[src/rtl/divider_pkg.sv]
// Shared definitions for the multi-cycle restoring divider.
//   div_state_e : FSM state encoding (DIV_IDLE, DIV_RUN, DIV_DONE), 2 bits
//   DIV_STEPS   : number of restoring iterations for a given operand width
package divider_pkg;

  typedef enum logic [1:0] {
    DIV_IDLE = 2'd0,
    DIV_RUN  = 2'd1,
    DIV_DONE = 2'd2
  } div_state_e;

  // One quotient bit is produced per iteration.
  function automatic int unsigned DIV_STEPS(input int unsigned width);
    return width;
  endfunction

endpackage

[src/rtl/Adder.sv]
// Ripple-carry adder used for the divider's trial subtraction.
//   a, b     : WIDTH-bit addends
//   carry_in : carry into bit 0
//   sum      : WIDTH-bit sum (carry out is not needed by the divider)
module Adder #(
  parameter int unsigned WIDTH = 8
) (
  input  logic [WIDTH-1:0] a,
  input  logic [WIDTH-1:0] b,
  input  logic             carry_in,
  output logic [WIDTH-1:0] sum
);

  // Bit-serial carry chain.
  always_comb begin : ripple
    logic c;
    c   = carry_in;
    sum = '0;
    for (int unsigned i = 0; i < WIDTH; i++) begin
      sum[i] = a[i] ^ b[i] ^ c;
      c      = (a[i] & b[i]) | (c & (a[i] ^ b[i]));
    end
  end

endmodule

[src/rtl/restoring_divider.sv]
// Multi-cycle restoring integer divider (RISC-V DIV/DIVU/REM/REMU semantics).
//   clk, rst   : clock, synchronous active-high reset
//   start      : request a division (sampled only when not busy)
//   is_signed  : 1 = two's-complement operands, captured with start
//   dividend   : numerator, captured with start
//   divisor    : denominator, captured with start
//   busy       : high while iterating
//   done       : one-cycle pulse, results valid
//   quotient   : result quotient, held until replaced
//   remainder  : result remainder, held until replaced
module restoring_divider #(
  parameter int unsigned WIDTH = 32
) (
  input  logic             clk,
  input  logic             rst,
  input  logic             start,
  input  logic             is_signed,
  input  logic [WIDTH-1:0] dividend,
  input  logic [WIDTH-1:0] divisor,
  output logic             busy,
  output logic             done,
  output logic [WIDTH-1:0] quotient,
  output logic [WIDTH-1:0] remainder
);

  import divider_pkg::*;

  localparam int unsigned STEPS = DIV_STEPS(WIDTH);
  localparam int unsigned CNT_W = (STEPS > 1) ? $clog2(STEPS) : 1;
  localparam logic [CNT_W-1:0] LAST_STEP = CNT_W'(STEPS - 1);

  div_state_e       state;
  logic [WIDTH:0]   p;
  logic [WIDTH-1:0] q;
  logic [WIDTH-1:0] d;
  logic [CNT_W-1:0] cnt;
  logic             neg_q;
  logic             neg_r;
  logic             div_zero;

  logic [WIDTH:0]   p_shift;
  logic [WIDTH:0]   trial;
  logic [WIDTH:0]   p_next;
  logic [WIDTH-1:0] q_next;
  logic             trial_ok;
  logic [WIDTH-1:0] dividend_mag;
  logic [WIDTH-1:0] divisor_mag;
  logic [WIDTH-1:0] q_final;
  logic [WIDTH-1:0] r_final;

  // Operand magnitudes; |MIN| = 2^(WIDTH-1) is representable as unsigned.
  assign dividend_mag = (is_signed & dividend[WIDTH-1]) ? (~dividend + WIDTH'(1)) : dividend;
  assign divisor_mag  = (is_signed & divisor[WIDTH-1])  ? (~divisor  + WIDTH'(1)) : divisor;

  // {P,Q} << 1; P[WIDTH] is always 0 after a step, so it simply shifts out.
  assign p_shift = {p[WIDTH-1:0], q[WIDTH-1]};

  // Trial subtraction P_shift - {0,D} as P_shift + ~{0,D} + 1.
  Adder #(
    .WIDTH(WIDTH + 1)
  ) u_adder (
    .a        (p_shift),
    .b        (~{1'b0, d}),
    .carry_in (1'b1),
    .sum      (trial)
  );

  assign trial_ok = ~trial[WIDTH];
  assign p_next   = trial_ok ? trial : p_shift;
  assign q_next   = {q[WIDTH-2:0], trial_ok};

  // Sign fix-up; divide-by-zero quotient is forced to all ones, while the
  // datapath already leaves the original dividend in the remainder.
  assign q_final = div_zero ? '1 : (neg_q ? (~q_next + WIDTH'(1)) : q_next);
  assign r_final = neg_r ? (~p_next[WIDTH-1:0] + WIDTH'(1)) : p_next[WIDTH-1:0];

  logic unused_p_msb;
  assign unused_p_msb = p[WIDTH];

  // Control FSM, datapath registers and registered outputs.
  always_ff @(posedge clk) begin
    if (rst) begin
      state     <= DIV_IDLE;
      busy      <= 1'b0;
      done      <= 1'b0;
      quotient  <= '0;
      remainder <= '0;
      p         <= '0;
      q         <= '0;
      d         <= '0;
      cnt       <= '0;
      neg_q     <= 1'b0;
      neg_r     <= 1'b0;
      div_zero  <= 1'b0;
    end else begin
      done <= 1'b0;
      case (state)
        DIV_IDLE, DIV_DONE: begin
          if (start) begin
            state    <= DIV_RUN;
            busy     <= 1'b1;
            p        <= '0;
            q        <= dividend_mag;
            d        <= divisor_mag;
            cnt      <= '0;
            neg_q    <= is_signed & (dividend[WIDTH-1] ^ divisor[WIDTH-1]);
            neg_r    <= is_signed & dividend[WIDTH-1];
            div_zero <= (divisor == '0);
          end else begin
            state <= DIV_IDLE;
          end
        end
        DIV_RUN: begin
          p   <= p_next;
          q   <= q_next;
          cnt <= cnt + CNT_W'(1);
          if (cnt == LAST_STEP) begin
            state     <= DIV_DONE;
            busy      <= 1'b0;
            done      <= 1'b1;
            quotient  <= q_final;
            remainder <= r_final;
          end
        end
        default: begin
          state <= DIV_IDLE;
          busy  <= 1'b0;
        end
      endcase
    end
  end

endmodule

[config.mk]
export PLATFORM = ihp-sg13g2
export DESIGN_NAME = restoring_divider
export DESIGN_NICKNAME = d
export VERILOG_FILES = /design/src/rtl/divider_pkg.sv /design/src/rtl/Adder.sv /design/src/rtl/restoring_divider.sv
export SDC_FILE = /design/constraint.sdc
export NUM_CORES = 1
export LEC_CHECK = 0
export BUFFER_PORTS_ARGS = -buffer_cell sg13g2_buf_2
export CAP_MARGIN = 0
export CORE_MARGIN = 20
export CORE_UTILIZATION = 30
export DETAILED_ROUTE_END_ITERATION = 10
export GPL_ROUTABILITY_DRIVEN = 0
export SLEW_MARGIN = 20
export SYNTH_ARGS = -nofsm -noshare
export SYNTH_HDL_FRONTEND = slang
export SYNTH_SLANG_ARGS = --single-unit
[constraint.sdc]
create_clock -name clk -period 3.2 [get_ports clk]
set_input_delay 0.16 -clock clk [delete_from_list [all_inputs] [get_ports clk]]
set_output_delay 0.16 -clock clk [all_outputs]
set_load 0.1 [all_outputs]
==> run metrics, run 1 <==
status=finished, violations left; violated checks=fanout limit; Fillers=just over 5000; port buffer count=133; Hold Slack=0.09375 ns; CTS tree=done; row count=73; Max IR drop VDD=0.009002 V; top post-synthesis cells by area=dfrbpq_1 (36%), xnor2_1 (6.4%), nor2_1 (6.2%), buf_1 (5.7%), a21oi_1 (5.6%); top cell type's share of synthesized area=0.3615; initial antenna violation count=0; Yosys warnings=1; Setup Skew=around 0.014 ns; TritonCTS Buffers=49; required time of the critical path=3.37 ns; die width=318.8 microns; Final TNS setup=0 ns; Internal Power=5.711 mW; Avg Synthesized Cell Area=between 10 and 15 sq um; largest net degree at the start of global routing=17; register area share after synthesis=0.3615; Layout area overhead=16.87%; Leak=about 3200 nW; drt wl/cell=28.04 microns; Flop pwr share=0.419; Critical Path Sink Type=flip-flop; Switching Fraction=0.2241; initial core utilization=0.3035; H-tree lvl count=5; clk sinks=between 150 and 200; Critical R2R Capture=remainder[27]; NetSw=1.651 mW; Hold Path Origin=divisor[0]; reg2reg start=d[9]; share of layout cells above drive strength 1=0.1064; Yosys cell types=35; 1st-pass router iterations=5; number of max-cap violations=0; Top FF cell, synth=dfrbpq_1; Nets=2079; Worst Setup SP=d[9]; Clock Latency Late Sink=0.30 ns; r2r setup slk=between 0.2 and 0.25 ns; Antenna Diode Count=0; first-pass GRT wire length=85.35 mm; Tap Cells=0; Commonest cells post-synth=nor2_1 (200), buf_1 (184), dfrbpq_1 (172); power share of the clock group=0.419; Max-slew headroom=0.7809; WS Path Type=flip-flop to flip-flop; worst reg2reg path depth=16; Clock Root Buffer=buf_16; synthesis-stage register bit count=172; core footprint=76820 sq um; CTS clk-pin slew, worst paths=0.02 ns; Cells after Synth=about 1700; CTS Hold Bufs=0; cell with the most instances after synthesis=nor2_1; First DRT Iteration DRCs=793; Final HPWL DP=46.16 mm; Final ANT Viol Nets=0; vias per cell=6.072; Setup crit end=remainder[27]; Hold Crit Class=primary input to flip-flop; pwr dens=270.3 nW/um^2; pins over their fanout limit=1; dpl cell area=24880 sq um; Longest Clk Path Bufs=3; Synth area leader=dfrbpq_1; period utilization=0.9330; Max Fanout on Critical Path=8; worst slew pin tran=0.5494 ns; final instance area=around 27000 sq um; combinational power share=0.162; Die Area=101600 sq um; total grt overflow=0; vias in the first global route=12090; crit path launch type=flip-flop; Residual DRC=0; Tmin final=2.986 ns; GRT Util Overall=0.07187; Die Y=318.8 microns; final setup vio count=0; Mapped Area=23310 sq um; number of I/O pins=134; via count=12270; final hold violation count=0; final number of max-transition violations=0; WL final=56.67 mm; CP arrival=3.15 ns; Peak Freq=334.9 MHz
==> power by group through the flow <==
stage	clock network, mW	logic, mW	registers [mW]
after floorplan	0	0.986	3.05
after global placement	0	1.12	3.10
after detailed placement	0	1.15	3.10
after CTS	3.11	1.15	3.09
after global routing	3.21	1.30	3.09
final	3.09	1.19	3.09
==> critical path: stages, from the launching register on <==
cell and delay [ns]:
dfrbpq_1 0.22, nor2b_1 0.16, nor3_1 0.09, or4_1 0.23, a221oi_1 0.21, buf_2 0.18
a221oi_1 0.12, nor3_2 0.18, nor2_1 0.16, nor4_1 0.18, nor4_1 0.08, o21ai_1 0.24
nand4_1 0.16, buf_2 0.14, nor3_2 0.22, mux2_1 0.23, a21oi_2 0.06
==> how the worst min path moves through the flow <==
| stage | end | cells past startpoint |
|---|---|---|
| after floorplan | cnt[1] | 2 |
| after global placement | remainder[6] | 2 |
| after detailed placement | remainder[15] | 2 |
| after CTS | q[31] | 3 |
| after global routing | q[31] | 3 |
| final | d[0] | 3 |
==> per-stage QoR <==
step / total power [mW] / cells / utilization / setup WS (ns)
6_report: 7.365 / 2021 / 0.3547 / 0.2143
5_1_grt: 7.610 / 2021 / 0.3547 / -0.01433
4_1_cts: 7.350 / 2015 / 0.3537 / 0.008701
3_5_place_dp: 4.255 / 1954 / 0.3239 / 0.003441
3_3_place_gp: 4.225 / 1954 / 0.3239 / 0.1473
2_1_floorplan: 4.038 / 1908 / - / 0.3468
==> final cells by class <==
cell class,count,area [sq um],area share
flip-flops and latches,172,8426,0.3092
inverters,49,266.7,0.009789
multi-input cells,1278,12660,0.4646
clock buffers,49,2223,0.08157
tie cells,172,1248,0.04581
repair buffers,289,2359,0.08657
clock inverters,12,65.32,0.002397
==> placed cells by master (no fill, tap or decap) <==
master,n
nor2b_1,36
nand2_2,1
a21oi_1,143
buf_4,1
nor4_1,15
nor3_2,3
xor2_1,57
buf_1,148
nand2_1,146
a22oi_1,71
buf_2,140
and2_1,26
o21ai_1,129
or4_1,12
tiehi,172
a221oi_1,22
nand2b_1,58
nand3_1,54
a21oi_2,7
a21o_1,12
nor2_2,1
or3_1,12
nand3b_1,12
a21o_2,1
dfrbpq_1,172
nor3_1,83
xnor2_1,102
nor2_1,199
and4_1,7
and3_1,5
inv_1,61
or2_1,30
nor4_2,8
nor2b_2,4
nand4_1,12
buf_16,49
mux2_1,10
==> routing by layer <==
layer | routed length (microns) | vias up | global-route usage
Metal1 | - | 6322 | -
Metal2 | 30710 | 5562 | 0.1876
Metal3 | 23310 | 386 | 0.1060
Metal4 | 2649 | 2 | 0.002680
Metal5 | 8 | - | 0
==> registers in the layout (all words and copies together), names as in the netlist <==
| name | flops |
|---|---|
| d | 32 |
| p | 32 |
| q | 32 |
| quotient | 32 |
| remainder | 32 |
| cnt | 5 |
| state | 2 |
| busy | 1 |
| div_zero | 1 |
| done | 1 |
| neg_q | 1 |
| neg_r | 1 |
==> cell families after synthesis <==
kind of cell    Yosys count  synth area share
simple gates            724            0.2714
compound gates          385            0.1639
buf+inv                 286           0.09613
flops                   172            0.3615
xor+xnor                159           0.09901
mux                      10          0.007784
other cells               1         0.0003113
==> repair_timing <==
action | in CTS | in global routing
endpoints found under the setup margin | 0 | 27
resized for setup | 0 | 6
setup buffers | 0 | 6
No activity file was read; power rests on OpenSTA's default activity.
==> inputs of run 2 (changes only) <==
- ABC_AREA: unset -> 1
==> run 2 against run 1 <==
The flow finishes with violations (fanout limit, setup timing); largest cell class unchanged; setup slack got worse by 2.2 ns; maximum frequency fell by 42%; global-route usage fell by 0.13 points; clock skew fell by 0.0047 ns; largest power group is now combinational logic; critical path type unchanged; cell area rose by 0.44%; clock-buffer cell count did not move.
==> run metrics, run 2 <==
Leak=2408 nW; r2r setup slk=-1.97 ns; Hold Slack=around 0.012 ns; Longest Clk Path Bufs=3; Final ANT Viol Nets=0; CTS clk-pin slew, worst paths=~0.030 ns; die width=294.3 microns; total grt overflow=0; port buffer count=approximately 130; Critical Path Sink Type=flip-flop; period utilization=1.614; Seq. cell area=8432 sq um; Final HPWL DP=37.83 mm; initial core utilization=0.3063; most crowded layer after global routing=Metal2; unrepaired setup endpoints after global routing=yes; row count=66; 1st-pass router iterations=4; first-pass GRT wire length=71.49 mm; Setup Skew=0.009280 ns; crit-path max cell delay=~0.20 ns; WL final=48.82 mm; Die Area=86620 sq um; Finished Core Util=0.4320; Tmin final=5.165 ns; commonest non-fill, non-tap cell in the layout=buf_1; reg2reg start=d[1]; Multi-input gate area=10290 sq um; final number of max-transition violations=0; cell with the most instances after synthesis=nand2_1; Residual DRC=0; vias in the first global route=10830; Hold Crit Class=primary input to flip-flop; Final TNS setup=-129.11 ns; synthesis-stage register bit count=roughly 170; most frequent CP cell=nand2_2; Mapped Area=a little under 20000 sq um; Yosys warnings=1; CTS tree=done; Worst Hold End=d[31]; initial antenna violation count=0; Critical R2R Capture=quotient[31]; crit path launch type=flip-flop; Cells after Synth=1351; Max-slew headroom=0.8693; GRT Util Overall=0.07054; share of layout cells above drive strength 1=0.2169; status=finished, violations left; Tap Cells=0; Nets=roughly 2100; Worst Hold Path Cells=3; number of I/O pins=134; core footprint=63350 sq um; most frequent cells in the layout=buf_1 (351), buf_2 (193), tiehi (172), dfrbpq_1 (169), nand2_1 (162); vias per cell=around 5.4; pins over their fanout limit=1; drt wl/cell=23.37 microns; Yosys cell types=28; Commonest cells post-synth=nand2_1 (206), dfrbpq_1 (172), a21oi_1 (155); Die Y=slightly below 300 microns; worst reg2reg path depth=80; Metal3 usage=0.1120; Setup WS post-layout=-1.965 ns; CP arrival=5.41 ns; required time of the critical path=3.45 ns; Layout area overhead=41.05%; WS Path Type=flip-flop to flip-flop; Clock Latency Late Sink=0.38 ns; final setup vio count=slightly below 100; Fillers=just under 4000; Max Fanout on Critical Path=3; Avg Synthesized Cell Area=14.36 sq um; register area share after synthesis=0.4344; Hold Path Origin=divisor[31]; top cell type's share of synthesized area=0.4344; pwr dens=354.5 nW/um^2; Tot Pwr=9.702 mW; TritonCTS Buffers=49; Peak Freq=193.6 MHz; violated checks=fanout limit, setup timing; Metal4 GRT Util=0; Top FF cell, synth=dfrbpq_1; via count=11280; worst slew pin tran=0.3278 ns; largest net degree at the start of global routing=17; Metal2 GRT Util=0.1765; worst slack, placed=-1.858 ns; top post-synthesis cells by area=dfrbpq_1 (43%), xnor2_1 (10%), nand2_1 (7.7%), a21oi_1 (7.2%), o21ai_1 (5.9%); Synth area leader=dfrbpq_1; Antenna Diode Count=0; First DRT Iteration DRCs=672; clk sinks=about 170; Clock Root Buffer=buf_8; Max IR drop VDD=approximately 0.0075 V; final hold violation count=0; H-tree lvl count=5; Critical Path Slowest Stage Cell=dfrbpq_2; number of max-cap violations=0
[run 2: cell count changes after synthesis, sizes merged, moves of 26 or more]
cell	change
buf	-157
nand2	+124
nor2	-114
nor3	-66
inv	+47
nand3	-39
xnor2	+38
xor2	-34
nor2b	-29
and2	-26
or2	-26
[run 2: cell families after synthesis]
group	share of synthesized area
other	0.0003741
AO/OA/AOI/OAI	0.1819
AND/OR/NAND/NOR	0.2033
XOR/XNOR	0.1220
buffers and inverters	0.05808
flip-flops	0.4344
[run 2: routing by layer]
layer   wire length, microns  part of all wire
Metal2                 25780              0.53
Metal3                 21030              0.43
Metal4                  1981             0.041
Metal5                    17           0.00035
[run 2: through the flow]
stage,cell area [sq um],instances
6_report,27370,2089
5_1_grt,27370,2089
4_1_cts,26270,2030
3_5_place_dp,23820,1912
3_3_place_gp,23820,1912
2_1_floorplan,20720,1522
[run 2: worst max-delay path by stage]
stage / start / to / slack [ns] / depth (start not counted)
global placement: d[1] / remainder[29] / -1.62 / 82
finish: d[1] / quotient[31] / -1.97 / 80
detailed placement: d[1] / quotient[30] / -1.86 / 80
CTS: d[0] / quotient[31] / -1.84 / 78
floorplan: d[0] / remainder[28] / -1.61 / 79
global route: d[1] / quotient[31] / -2.45 / 80
[run 2: cell type report]
type	instances	area share
clock inverters	12	0.002387
inverters	96	0.02009
flip-flops and latches	172	0.3081
repair buffers	586	0.1927
multi-input cells	1002	0.3762
clock buffers	49	0.05496
tie cells	172	0.04561
[run 2: timing repair]
item | 4_1_cts | 5_1_grt
hold buffers | 22 | 0
setup buffers | 35 | 79
hold endpoints to repair | 24 | 0
endpoints found under the setup margin | 97 | 107
pin swaps | 11 | 66
resized for setup | 65 | 131
[run 2: critical path: cells and delay by family (launching register included)]
family                 cells  cell delay, ns
XOR/XNOR                   1            0.12
AND/OR/NAND/NOR           73            4.16
buffers and inverters      3            0.23
AO/OA/AOI/OAI              3            0.33
flip-flops                 1            0.20
[run 2: power breakdown]
part	internal [mW]	switching (mW)
sequential	3.21	0.118
clock	1.49	0.710
combinational	1.91	2.26
total	6.61	3.09
==> inputs of run 3 (changes only) <==
- SETUP_SLACK_MARGIN: unset -> 0.05
==> run 3 against run 2 <==
The flow still finishes with violations (fanout limit, setup timing); sequential share of layout area shrank 0.10 points; non-clock buffer count increased by 3; hold slack lost 0.0059 ns; wire length up 0.23%; via count decreased by 0.34%; cell area is 0.32% higher; clock skew increased by 0.0018 ns; combinational power rose by 1%; sequential power hardly changed; total power rose by 0.39%; critical path type unchanged; critical endpoint unchanged; largest power group unchanged.
==> run metrics, run 3 (same netlist as run 2, synthesis figures left out) <==
status=finished, violations left; violated checks=fanout limit, setup timing; r2r setup slk=-1.96 ns; vias in the first global route=10830; Buf/Inv on CP=3; port buffer count=133; Critical Path Slowest Stage Cell=dfrbpq_2; Hold Crit Class=primary input to flip-flop; row count=66; Longest Clk Path Bufs=3; Critical R2R Capture=quotient[31]; First DRT Iteration DRCs=around 680; commonest non-fill, non-tap cell in the layout=buf_1; Tap Cells=0; dpl cell area=23820 sq um; crit-path max cell delay=0.20 ns; CP top delay family=simple AND/OR/NAND/NOR gates; reg2reg start=d[1]; Final HPWL DP=approximately 38 mm; Setup WS post-layout=-1.964 ns; number of I/O pins=134; Tmin final=between 5 and 6 ns; Max Fanout on Critical Path=3; pins over their fanout limit=1; CP arrival=5.41 ns; Layout area overhead=41.51%; unrepaired setup endpoints after global routing=yes; GRT Util Overall=0.07052; final instance area=27460 sq um; crit path launch type=flip-flop; Worst Setup SP=d[1]; Clock Latency Late Sink=0.38 ns; clk sinks=~170; Crit path depth=80; core footprint=between 60000 and 70000 sq um; Hold Path Origin=divisor[31]; total grt overflow=0; largest net degree at the start of global routing=17; most frequent cells in the layout=buf_1 (351), buf_2 (193), tiehi (172), dfrbpq_1 (169), nand2_1 (160); pwr dens=approximately 350 nW/um^2; Residual DRC=0; Die Area=just under 90000 sq um; Peak Freq=193.7 MHz; via count=11240; Finished Core Util=0.4334; final setup vio count=97; required time of the critical path=3.44 ns; vias per cell=~5.4; drt wl/cell=23.39 microns; worst slew pin tran=0.3311 ns; first-pass GRT wire length=71.47 mm; initial core utilization=0.3063; Clock Root Buffer=buf_8; period utilization=1.614; TritonCTS Buffers=49; H-tree lvl count=5; Setup crit end=quotient[31]; Leak=2403 nW; WL final=approximately 49 mm; Critical Path Sink Type=flip-flop; Max-slew headroom=0.8680; Final ANT Viol Nets=0; Antenna Diode Count=0; number of max-cap violations=0; CTS clk-pin slew, worst paths=0.03 ns; share of layout cells above drive strength 1=0.2199; Setup Skew=between 0.01 and 0.015 ns; WS Path Type=flip-flop to flip-flop; worst reg2reg path depth=80; final number of max-transition violations=0; die width=294.3 microns; final hold violation count=0; Max IR drop VDD=0.007478 V; CTS tree=done; initial antenna violation count=0; Die Y=294.3 microns; most frequent CP cell=nand2_2; Nets=2150; 1st-pass router iterations=4
==> run 3: cell types whose count changed in the layout (fill, tap and decap cells not counted) <==
cell     change
nor3_1       -1
nor2_1       +3
nand2_1      -2
buf_8        +3
inv_2        +2
nor2_2       -3
nand2_2      +2
a21oi_1      -2
nor3_2       +1
a21oi_2      +2
inv_1        -2
==> run 3: power by group <==
group	switching, mW	internal, mW
clock network	0.711	1.49
registers	0.119	3.21
logic	2.27	1.94
==> run 3: how the worst min path moves through the flow <==
stage                                to  slack, ns  depth (start not counted)
final                             d[31]      0.006                          3
after CTS                         d[22]     0.0004                          3
after detailed placement         cnt[2]       0.30                          2
after global placement    remainder[20]       0.30                          2
after global routing              d[31]     0.0004                          3
after floorplan                   d[31]       0.27                          2
==> run 3: layout make-up <==
| cell class | count | area, sq um |
|---|---|---|
| flip-flops and latches | 172 | 8432 |
| multi-input cells | 1002 | 10310 |
| tie cells | 172 | 1248 |
| clock buffers | 49 | 1504 |
| fillers | 3935 | 35890 |
| clock inverters | 12 | 65.32 |
| inverters | 96 | 553.4 |
| repair buffers | 589 | 5343 |
==> run 3: timing repair <==
action / CTS / global route
endpoints found under the setup margin: 97 / 106
endpoints found under the hold margin: 24 / 0
setup buffers: 35 / 76
resized for setup: 65 / 136
hold buffers: 22 / 0
pin swaps: 11 / 65
==> run 3: layer usage <==
layer	wire length, microns	global-route usage	vias to the layer above
Metal2	25980	0.1765	5022
Metal1	-	-	5914
Metal3	21130	0.1120	304
Metal4	1814	0	0
Metal5	0	0	-
==> run 3: stage by stage <==
stage | setup TNS (ns) | cells | total power [mW] | hold slack, ns | setup WS, ns
finish | -128.72 | 2092 | 9.740 | 0.006216 | -1.964
global placement | -104.58 | 1912 | 6.411 | 0.2976 | -1.624
detailed placement | -123.44 | 1912 | 6.475 | 0.3013 | -1.858
CTS | -121.05 | 2030 | 8.997 | 0.0003873 | -1.837
floorplan | -95.59 | 1522 | 5.308 | 0.2740 | -1.612
global route | -170.29 | 2092 | 10.22 | 0.0004046 | -2.452
==> run 3: worst register-to-register path, delay by kind of cell (launching register included) <==
family / cells / stage delay, ns
xor gates and xnor gates: 1 / 0.12
DFF: 1 / 0.20
AOI/OAI and AO/OA: 3 / 0.34
buffers and inverters: 3 / 0.23
and+or+nand+nor: 73 / 4.17
